**config.mk**
```make
export PLATFORM = asap7
export DESIGN_NAME = seg_scan_mux_flat
export DESIGN_NICKNAME = d
export VERILOG_FILES = /design/src/rtl/seg_scan_mux_pkg.sv /design/src/rtl/seg_scan_mux_if.sv /design/src/rtl/seg_glyph_dec.sv /design/src/rtl/seg_scan_mux.sv /design/src/flat_wrapper.sv
export SDC_FILE = /design/constraint.sdc
export NUM_CORES = 1
export LEC_CHECK = 0
export BUFFER_PORTS_ARGS = -buffer_cell BUFx2_ASAP7_75t_R
export CORE_ASPECT_RATIO = 0.7
export CORE_MARGIN = 1
export CORE_UTILIZATION = 59
export CORNER = TC
export DETAILED_ROUTE_END_ITERATION = 10
export PLACE_DENSITY_LB_ADDON = 0.1
export SLEW_MARGIN = 20
export SYNTH_ARGS = -nofsm -noshare
export SYNTH_HDL_FRONTEND = slang
export SYNTH_HIERARCHICAL = 1
export SYNTH_MINIMUM_KEEP_SIZE = 0
export SYNTH_SLANG_ARGS = --single-unit
```
**constraint.sdc**
```tcl
# times in ps, capacitances in fF
create_clock -name clk -period 550 [get_ports clk]
set_clock_uncertainty 10 [all_clocks]
set_input_delay 55 -clock clk [delete_from_list [all_inputs] [get_ports clk]]
set_output_delay 55 -clock clk [all_outputs]
set_load 2 [all_outputs]
```
**src/rtl/seg_scan_mux_pkg.sv**
```systemverilog
// seg_scan_mux_pkg: glyph table, blank constants and scan FSM encoding
package seg_scan_mux_pkg;
  localparam logic [7:0] SEG_BLANK = 8'h00;
  localparam logic [3:0] AN_OFF = 4'b1111;
  localparam logic [15:0][7:0] GLYPH = {
    8'h8E, 8'h9E, 8'h7A, 8'h9C, 8'h3E, 8'hEE, 8'hF6, 8'hFE,
    8'hE0, 8'hBE, 8'hB6, 8'h66, 8'hF2, 8'hDA, 8'h60, 8'hFC
  };
  typedef enum logic {ST_BLANK, ST_ON} st_t;
endpackage

```
**src/rtl/seg_scan_mux_if.sv**
```systemverilog
// seg_scan_mux_if: digit data in, segment/anode drive out
interface seg_scan_mux_if;
  logic [15:0] bcd_in;
  logic [3:0] dp_in;
  logic lz_en;
  logic [7:0] seg;
  logic [3:0] an;
  logic frame_start;
  modport master(output bcd_in, dp_in, lz_en, input seg, an, frame_start);
  modport slave(input bcd_in, dp_in, lz_en, output seg, an, frame_start);
endinterface

```
**src/rtl/seg_glyph_dec.sv**
```systemverilog
// seg_glyph_dec: hex digit to {a..g,dp} segment pattern
module seg_glyph_dec
  import seg_scan_mux_pkg::*;
(
  input  logic [3:0] d,
  output logic [7:0] seg
);
  assign seg = GLYPH[d];
endmodule

```
**src/rtl/seg_scan_mux.sv**
```systemverilog
// seg_scan_mux: 4-digit multiplexed 7-segment scanner with blanking and leading-zero suppression
module seg_scan_mux
  import seg_scan_mux_pkg::*;
#(
  parameter int REFRESH_DIV = 10000,
  parameter int BLANK_CYCLES = 100
) (
  input logic clk,
  input logic rst,
  seg_scan_mux_if.slave io
);
  localparam int CW = REFRESH_DIV > 1 ? $clog2(REFRESH_DIV) : 1;
  localparam logic [CW-1:0] TC = CW'(REFRESH_DIV - 1);
  localparam logic [CW-1:0] BC = CW'(BLANK_CYCLES);
  if (BLANK_CYCLES >= REFRESH_DIV) begin : g_bad
    $error("BLANK_CYCLES must be smaller than REFRESH_DIV");
  end
  logic [CW-1:0] cnt, cnt_nxt;
  logic [1:0] idx, idx_nxt;
  st_t st, st_nxt;
  logic [15:0] fb, bcd;
  logic [3:0] fd, dp, dig, an_nxt;
  logic fl, lz, snap, slot_end, sup;
  logic [7:0] g, seg_nxt;
  seg_glyph_dec u_dec (.d(dig), .seg(g));
  // the snapshot cycle decodes straight from the inputs so the frame's first ON cycle is never stale
  always_comb begin
    slot_end = cnt == TC;
    cnt_nxt = slot_end ? '0 : cnt + CW'(1);
    idx_nxt = slot_end ? idx + 2'd1 : idx;
    st_nxt = cnt_nxt < BC ? ST_BLANK : ST_ON;
    snap = cnt == '0 && idx == 2'd0;
    bcd = snap ? io.bcd_in : fb;
    dp = snap ? io.dp_in : fd;
    lz = snap ? io.lz_en : fl;
    dig = bcd[idx*4 +: 4];
    sup = lz && idx != 2'd0 && (bcd >> {idx, 2'b00}) == '0;
    seg_nxt = st == ST_ON ? {sup ? 7'd0 : g[7:1], dp[idx]} : SEG_BLANK;
    an_nxt = st == ST_ON ? ~(4'b0001 << idx) : AN_OFF;
  end
  always_ff @(posedge clk or negedge rst) begin
    if (!rst) begin
      cnt <= '0;
      idx <= '0;
      st <= ST_BLANK;
      fb <= '0;
      fd <= '0;
      fl <= 1'b0;
      io.seg <= SEG_BLANK;
      io.an <= AN_OFF;
      io.frame_start <= 1'b0;
    end else begin
      cnt <= cnt_nxt;
      idx <= idx_nxt;
      st <= st_nxt;
      if (snap) begin
        fb <= io.bcd_in;
        fd <= io.dp_in;
        fl <= io.lz_en;
      end
      io.seg <= seg_nxt;
      io.an <= an_nxt;
      io.frame_start <= snap;
    end
  end
endmodule
```
**src/flat_wrapper.sv**
```systemverilog
// flat-port wrapper written by rule: the top's interface ports become plain ports
module seg_scan_mux_flat import seg_scan_mux_pkg::*;
#(
  parameter int REFRESH_DIV = 10000,
  parameter int BLANK_CYCLES = 100
)
  (clk, rst, io_bcd_in, io_dp_in, io_lz_en, io_seg, io_an, io_frame_start);
  seg_scan_mux_if io_i ();
  input logic clk;
  input logic rst;
  input wire logic [$bits(io_i.bcd_in)-1:0] io_bcd_in;
  input wire logic [$bits(io_i.dp_in)-1:0] io_dp_in;
  input wire logic [$bits(io_i.lz_en)-1:0] io_lz_en;
  output wire logic [$bits(io_i.seg)-1:0] io_seg;
  output wire logic [$bits(io_i.an)-1:0] io_an;
  output wire logic [$bits(io_i.frame_start)-1:0] io_frame_start;
  assign io_i.bcd_in = io_bcd_in;
  assign io_i.dp_in = io_dp_in;
  assign io_i.lz_en = io_lz_en;
  assign io_seg = io_i.seg;
  assign io_an = io_i.an;
  assign io_frame_start = io_i.frame_start;
  seg_scan_mux #(.REFRESH_DIV(REFRESH_DIV), .BLANK_CYCLES(BLANK_CYCLES)) u_core (.clk(clk), .rst(rst), .io(io_i));
endmodule
```
==> reports/qor.log, run 1 <==
INFO  global_route   grt_pass1_vias=2,507
INFO  worst_hold_path startpoint_of_the_tightest_hold_check_path=io_lz_en
INFO  floorplan      core-area=66.7um^2
INFO  setup_path     critical_path_arrival=561ps
INFO  routing        vias_per_cell=6.70
INFO  setup_path     timing.critical_path.from_type=flop
INFO  layout         layout-drive-gt1-share=0.388
INFO  sta            relSlewSlack=0.296
INFO  routing        final_antenna_net_count=0
INFO  setup_path     setup_crit_start=u_core/cnt[7]
INFO  setup_path     timing.setup.critical_path_class=flop to flop
INFO  cts            cts.htree.levels=2
INFO  sta            achievable-frequency=1950MHz
INFO  global_route   grt-ovfl-total=0
INFO  power          leakage_power_total=0.0343uW
INFO  logic_synthesis synth.yosys.warnings=34
INFO  cts            clk_pin_slew=50ps
INFO  setup_path     r2r_setup_slack=36ps
INFO  sta            max_slew.worst_pin.slew=225ps
INFO  sta            finalCritPeriodShare=0.934
INFO  cts            cts_repair_resize_count=0
INFO  placement      hpwlAfterDp=491um
INFO  logic_synthesis syn_inst=281
INFO  floorplan      die_x=12.0um
INFO  sta            setup_total_negative_slack=0ps
INFO  cts            clock_sink_count=51
INFO  layout         diodes=0
INFO  cts            cts-root-to-sink-buffers=2
INFO  floorplan      pin_count=36
INFO  routing        drc=0
INFO  layout         finish.cell_count_without_fillers=419
INFO  cts            numCtsBuffers=5
INFO  routing        routed_wl=673um
INFO  sta            setup_viol_count_final=0
INFO  power          max_rail_drop_vdd=1.26mV
INFO  routing        drt_iter0_drc=100
INFO  placement      place.gp.congestion=0.580
INFO  routing        route.vias.total=2,807
INFO  logic_synthesis avgSynthCellArea=0.146um^2
INFO  setup_path     timing.critical_path.required=597ps
INFO  setup_path     worst-path-max-fanout=11
INFO  power          power_dens_cells=3300nW/um^2
INFO  placement      place.detailed.instances=401
INFO  sta            timing_hold_violations_final=0
INFO  run_status     status=finished, final reports clean
INFO  setup_path     end_kind=flop
INFO  floorplan      fp.dieArea=107um^2
INFO  power          report.power.total=156uW
INFO  placement      port-buffer-count=35
INFO  setup_path     r2r-start=u_core/cnt[7]
INFO  cts            worst_skew_pair.late_latency=60ps
INFO  flow_run       timing.max_cap.violations=0
INFO  sta            grt_setup_unrepaired=false
INFO  floorplan      die_h=8.97um
INFO  worst_hold_path min-delay-path-class=primary input to flop
INFO  sta            finalWorstPathRequiredPeriod=514ps
INFO  routing        first_pass_iters=4
INFO  logic_synthesis synthesis.area=41.0um^2
INFO  layout         flow.area_growth_from_synthesis=15.4%
INFO  global_route   grt_pass1_wl=1130um
INFO  sta            drv_slew=0
INFO  floorplan      floorplan.initialDensity=0.614
INFO  routing        routedWlPerCell=1.61um
INFO  global_route   grt_max_degree=52
INFO  cts            cts.root.buffer_cell=BUFx2_ASAP7_75t_R
INFO  global_route   grt_usage=0.0822
INFO  layout         num-nets-final=391
INFO  floorplan      std_cell_rows=25
INFO  cts            cts_tree=built
cell usage in the layout, fill, tap and decap left out, types with 4 or more instances in the layout:
| cell type | count |
|---|---|
| DFFASRHQNx1_ASAP7_75t_R | 51 |
| TIEHIx1_ASAP7_75t_R | 51 |
| BUFx2_ASAP7_75t_R | 50 |
| INVx1_ASAP7_75t_R | 38 |
| OA211x2_ASAP7_75t_R | 22 |
| OR3x1_ASAP7_75t_R | 18 |
| OA21x2_ASAP7_75t_R | 18 |
| NAND2x1_ASAP7_75t_R | 16 |
| OR2x2_ASAP7_75t_R | 13 |
| OR4x1_ASAP7_75t_R | 13 |
| AND2x2_ASAP7_75t_R | 13 |
| NOR2x1_ASAP7_75t_R | 10 |
| AO21x1_ASAP7_75t_R | 7 |
| XNOR2x2_ASAP7_75t_R | 6 |
| XOR2x2_ASAP7_75t_R | 6 |
| AND4x1_ASAP7_75t_R | 4 |
| OAI21x1_ASAP7_75t_R | 4 |
| AO221x1_ASAP7_75t_R | 4 |
| BUFx3_ASAP7_75t_R | 4 |
report_power, final:
part,internal (uW),switching [uW]
Sequential,76.4,1.13
Combinational,10.7,12.3
Clock,18.8,36.7
Total,106,50.1
metal layers:
layer	track usage	up-vias	routed length (um)	share of wire
M7	0	-	0	0
M6	0	0	0	0
M5	0.0194	0	16	0.024
M3	0.155	198	313	0.47
M4	0.0300	22	91	0.14
M1	-	1069	-	-
M2	0.200	1518	252	0.37
worst max-delay path, stage by stage (launching register included):
cell and delay (ps):
DFFASRHQNx1_ASAP7_75t_R 83, AND4x1_ASAP7_75t_R 55, AND5x1_ASAP7_75t_R 74, BUFx3_ASAP7_75t_R 42, AND2x2_ASAP7_75t_R 24, AO21x2_ASAP7_75t_R 18, AO221x1_ASAP7_75t_R 52, INVx1_ASAP7_75t_R 34
OR4x1_ASAP7_75t_R 42, OA211x2_ASAP7_75t_R 37, OA211x2_ASAP7_75t_R 35
stage by stage:
| stage | instance area [um^2] | util | hold slack (ps) | setup WS, ps |
|---|---|---|---|---|
| 6_report | 47.3 | 0.709 | 2.47 | 36.5 |
| 3_5_place_dp | 45.8 | 0.687 | 56.1 | 48.8 |
| 2_1_floorplan | 43.1 | - | 18.3 | 110 |
| 3_3_place_gp | 45.8 | 0.687 | 56.2 | 58.3 |
| 4_1_cts | 47.1 | 0.707 | 0.407 | 44.4 |
| 5_1_grt | 47.3 | 0.709 | 0.107 | 23.3 |
flip-flops by register name, summed over array words and instances, names as in the netlist:
| register | flops |
|---|---|
| u_core/cnt | 14 |
| u_core/fb | 16 |
| u_core/fd | 4 |
| u_core/fl | 1 |
| u_core/idx | 2 |
| u_core/io.an | 4 |
| u_core/io.frame_start | 1 |
| u_core/io.seg | 8 |
| u_core/st | 1 |
final timing paths:
check                                   endpoint  depth (start not counted)
worst max-delay path            u_core/io.seg[7]                         10
worst min-delay path                   u_core/fl                          2
worst max register to register  u_core/io.seg[7]                         10
worst min register to register      u_core/fd[0]                          2
max in group asynchronous        u_core/io.an[1]                          1
min in group asynchronous           u_core/fd[0]                          1
layout make-up:
cell class                      instances  area, um^2
Fill cell                             366        19.4
Timing Repair Buffer                   49        3.63
Tie cell                               51        2.23
Clock buffer                            6       0.569
Multi-Input combinational cell        170        18.1
Sequential cell                        51        19.3
Tap cell                               50        1.46
Clock inverter                          2       0.175
Inverter                               40        1.81
repair_timing:
item | CTS | global route
hold buffers | 8 | 2
setup buffers | 0 | 0
hold endpoints to repair | 8 | 2
(Power assumes the default switching activity.)
==> run 2, diff against run 1 <==
--- a/config.mk
+++ b/config.mk
@@ -6,11 +6,12 @@
 export NUM_CORES = 1
 export LEC_CHECK = 0
 export BUFFER_PORTS_ARGS = -buffer_cell BUFx2_ASAP7_75t_R
-export CORE_ASPECT_RATIO = 0.7
+export CORE_ASPECT_RATIO = 0.75
 export CORE_MARGIN = 1
 export CORE_UTILIZATION = 59
 export CORNER = TC
 export DETAILED_ROUTE_END_ITERATION = 10
+export MAX_ROUTING_LAYER = M5
 export PLACE_DENSITY_LB_ADDON = 0.1
 export SLEW_MARGIN = 20
 export SYNTH_ARGS = -nofsm -noshare
==> run 2 against run 1 <==
Critical endpoint is now u_core/io.seg[4]; largest power group unchanged; design area decreased by 1.6%; clock-buffer cell count unchanged; sequential cell count unchanged; routed wire length decreased by 0.89%; sequential power about the same; first-iteration DRC count decreased by 6.0%; power decreased by 9.2%; sequential share of layout area increased by 0.67 points; clock power decreased by 25%; via count decreased by 4.4%; maximum frequency increased by 3.9%; global-route usage increased by 2.0 points.
==> reports/qor.log, run 2 (synthesis gave the netlist of run 1 again) <==
INFO  run_status     status=finished, final reports clean
INFO  setup_path     end_kind=flop
INFO  routing        routedWlPerCell=1.62um [+0.79%]
INFO  cts            cts_tree=built
INFO  setup_path     timing.critical_path.from_type=flop
INFO  sta            setup_total_negative_slack=0ps [unchanged]
INFO  placement      hpwlAfterDp=514um [+4.7%]
INFO  routing        wirelength_m2=284um [+13%]
INFO  setup_path     critPathMostFrequentCell=OA211x2_ASAP7_75t_R
INFO  worst_hold_path min-delay-path-class=primary input to flop
INFO  setup_path     timing.critical_path.required=592ps [-5 ps]
INFO  floorplan      die_h=9.22um [+2.7%]
INFO  floorplan      core-area=67.1um^2 [+0.59%]
INFO  setup_path     cpLargestDelayFamily=simple AND/OR/NAND/NOR gates
INFO  layout         diodes=0 [unchanged]
INFO  routing        routed_wl=667um [-0.89%]
INFO  cts            cts.htree.levels=2 [unchanged]
INFO  global_route   grt-ovfl-total=0 [unchanged]
INFO  layout         largest_register=u_core/fb
INFO  routing        drt_iter0_drc=94 [-6.0%]
INFO  setup_path     critical_path_arrival=536ps [-25 ps]
INFO  layout         finish.cell_count_without_fillers=412 [-1.7%]
INFO  global_route   grt_max_degree=34 [-35%]
INFO  routing        m4_wirelength=72um [-21%]
INFO  placement      port-buffer-count=35 [unchanged]
INFO  floorplan      std_cell_rows=26 [+4.0%]
INFO  sta            relSlewSlack=0.639 [+0.343]
INFO  sta            finalWorstPathRequiredPeriod=494ps [-19.3 ps]
INFO  sta            finalCritPeriodShare=0.899 [-0.0350]
INFO  setup_path     worst_path_max_delay_cell=DFFASRHQNx1_ASAP7_75t_R
INFO  placement      place.gp.congestion=0.652 [+12%]
INFO  layout         flow.area_growth_from_synthesis=13.5%
INFO  setup_path     worst-path-max-fanout=12 [+1]
INFO  sta            postLayoutSetupSlackWorst=55.7ps [+19.3 ps]
INFO  routing        vias_per_cell=6.51 [-2.8%]
INFO  layout         largest_register_ff_count=16 [unchanged]
INFO  cts            clock_sink_count=51 [unchanged]
INFO  floorplan      die_x=11.6um [-2.8%]
INFO  setup_path     timing.setup.critical_path_class=flop to flop
INFO  cts            worst_skew_pair.late_latency=55ps [-5 ps]
INFO  setup_path     path_buf_inv=2 [unchanged]
INFO  sta            drv_slew=0 [unchanged]
INFO  floorplan      floorplan.initialDensity=0.611 [-0.00360]
INFO  power          power_dens_cells=3040nW/um^2 [-7.8%]
INFO  routing        drc=0 [unchanged]
INFO  sta            timing_hold_violations_final=0 [unchanged]
INFO  global_route   grt_pass1_wl=1110um [-2.5%]
INFO  placement      dp_slack=67.1ps [+18.3 ps]
INFO  power          max_rail_drop_vdd=1.16mV [-8.3%]
INFO  flow_run       timing.max_cap.violations=0 [unchanged]
INFO  floorplan      fp.dieArea=107um^2 [-0.18%]
INFO  cts            cts_repair_resize_count=0 [unchanged]
INFO  global_route   grt_usage=0.102 [+0.0203]
INFO  cts            cts-hold-fix-buffers=1 [-7]
INFO  cts            cts-root-to-sink-buffers=2 [unchanged]
INFO  cts            setup_repair_bufs_after_cts=0 [unchanged]
INFO  cts            numCtsBuffers=5 [unchanged]
INFO  placement      place.detailed.instances=403 [+0.50%]
INFO  routing        m3_wirelength=296um [-5.4%]
INFO  routing        first_pass_iters=4 [unchanged]
INFO  setup_path     max_stage_delay=80ps [-3 ps]
INFO  sta            setup_viol_count_final=0 [unchanged]
INFO  layout         layout-drive-gt1-share=0.372 [-0.0153]
INFO  layout         most-common-layout-cells=51 x DFFASRHQNx1_ASAP7_75t_R, 51 x TIEHIx1_ASAP7_75t_R, 44 x BUFx2_ASAP7_75t_R
INFO  global_route   grt_pass1_vias=2,347 [-6.4%]
INFO  sta            grt_setup_unrepaired=false
INFO  routing        route.vias.total=2,683 [-4.4%]
INFO  sta            max_slew.worst_pin.slew=116ps [-110 ps]
INFO  sta            achievable-frequency=2020MHz [+3.9%]
INFO  layout         layout_utilization=0.693 [-0.0155]
INFO  layout         num-nets-final=384 [-1.8%]
INFO  setup_path     worst_path_cell_chain=AND4x1, AND5x1, BUFx3, OR2x2, OA21x2, AO221x1, INVx3, OA211x2, OR3x1, OA211x2
INFO  power          leakage_power_total=0.0333uW [-2.7%]
INFO  layout         fillers=364 [-0.55%]
INFO  routing        final_antenna_net_count=0 [unchanged]
INFO  layout         largest_registers=u_core/fb: 16 flops, u_core/cnt: 14 flops, u_core/io.seg: 8 flops
INFO  cts            cts.root.buffer_cell=BUFx2_ASAP7_75t_R
INFO  floorplan      pin_count=36 [unchanged]
INFO  cts            clk_pin_slew=40ps [-10 ps]
[run 2: cell types whose count changed in the layout (fill, tap and decap cells not counted), sizes merged]
| cell | previous run | this run |
|---|---|---|
| BUF | 55 | 48 |
| INV | 42 | 40 |
[run 2: worst reg2reg max path: cells and delay by family, from the launching register on]
kind	cells	stage delay, ps
DFF	1	80
and+or+nand+nor	4	177
AOI/OAI and AO/OA	4	157
buffers and inverters	2	68
[run 2: final cells by class]
cell class | count | area (um^2) | share of cell area
Sequential cell | 51 | 19.3 | 0.416
Multi-Input combinational cell | 170 | 18.1 | 0.389
Tap cell | 52 | 1.52 | 0.0326
Tie cell | 51 | 2.23 | 0.0479
Timing Repair Buffer | 42 | 3.12 | 0.0671
Clock buffer | 6 | 0.437 | 0.00940
Inverter | 40 | 1.81 | 0.0389
[run 2: power breakdown]
part           switching [uW]  total, uW  internal [uW]  leakage (uW)
Combinational            12.2       22.3           10.1        0.0244
Clock                    30.5       41.7           11.2      0.000409
Sequential               1.11       77.6           76.5       0.00848
[run 2: routing by layer]
metal,share of wire,up-vias,global-route usage
M2,0.43,1448,0.220
M7,0,-,-
M4,0.11,18,0.0228
M5,0.021,0,0.0166
M1,-,1053,-
M6,0,0,-
M3,0.44,164,0.131
[run 2: worst paths after layout]
kind,from,endpoint,slack [ps],cells past startpoint
worst max register to register,u_core/cnt[7],u_core/io.seg[4],56,10
max in group asynchronous,rst,u_core/io.an[1],391,3
min in group asynchronous,rst,u_core/cnt[10],5,2
worst min register to register,u_core/fd[2],u_core/fd[2],55,2
worst max-delay path,u_core/cnt[7],u_core/io.seg[4],56,10
worst min-delay path,io_bcd_in[4],u_core/fb[4],4,2
[run 2: stage by stage]
step	hold WS [ps]	power [uW]	instance area, um^2
3_3_place_gp	55.7	102	45.9
3_5_place_dp	55.8	102	45.9
2_1_floorplan	18.3	97.2	43.1
6_report	3.88	142	46.5
5_1_grt	0.377	146	46.5
4_1_cts	1.29	142	46.4
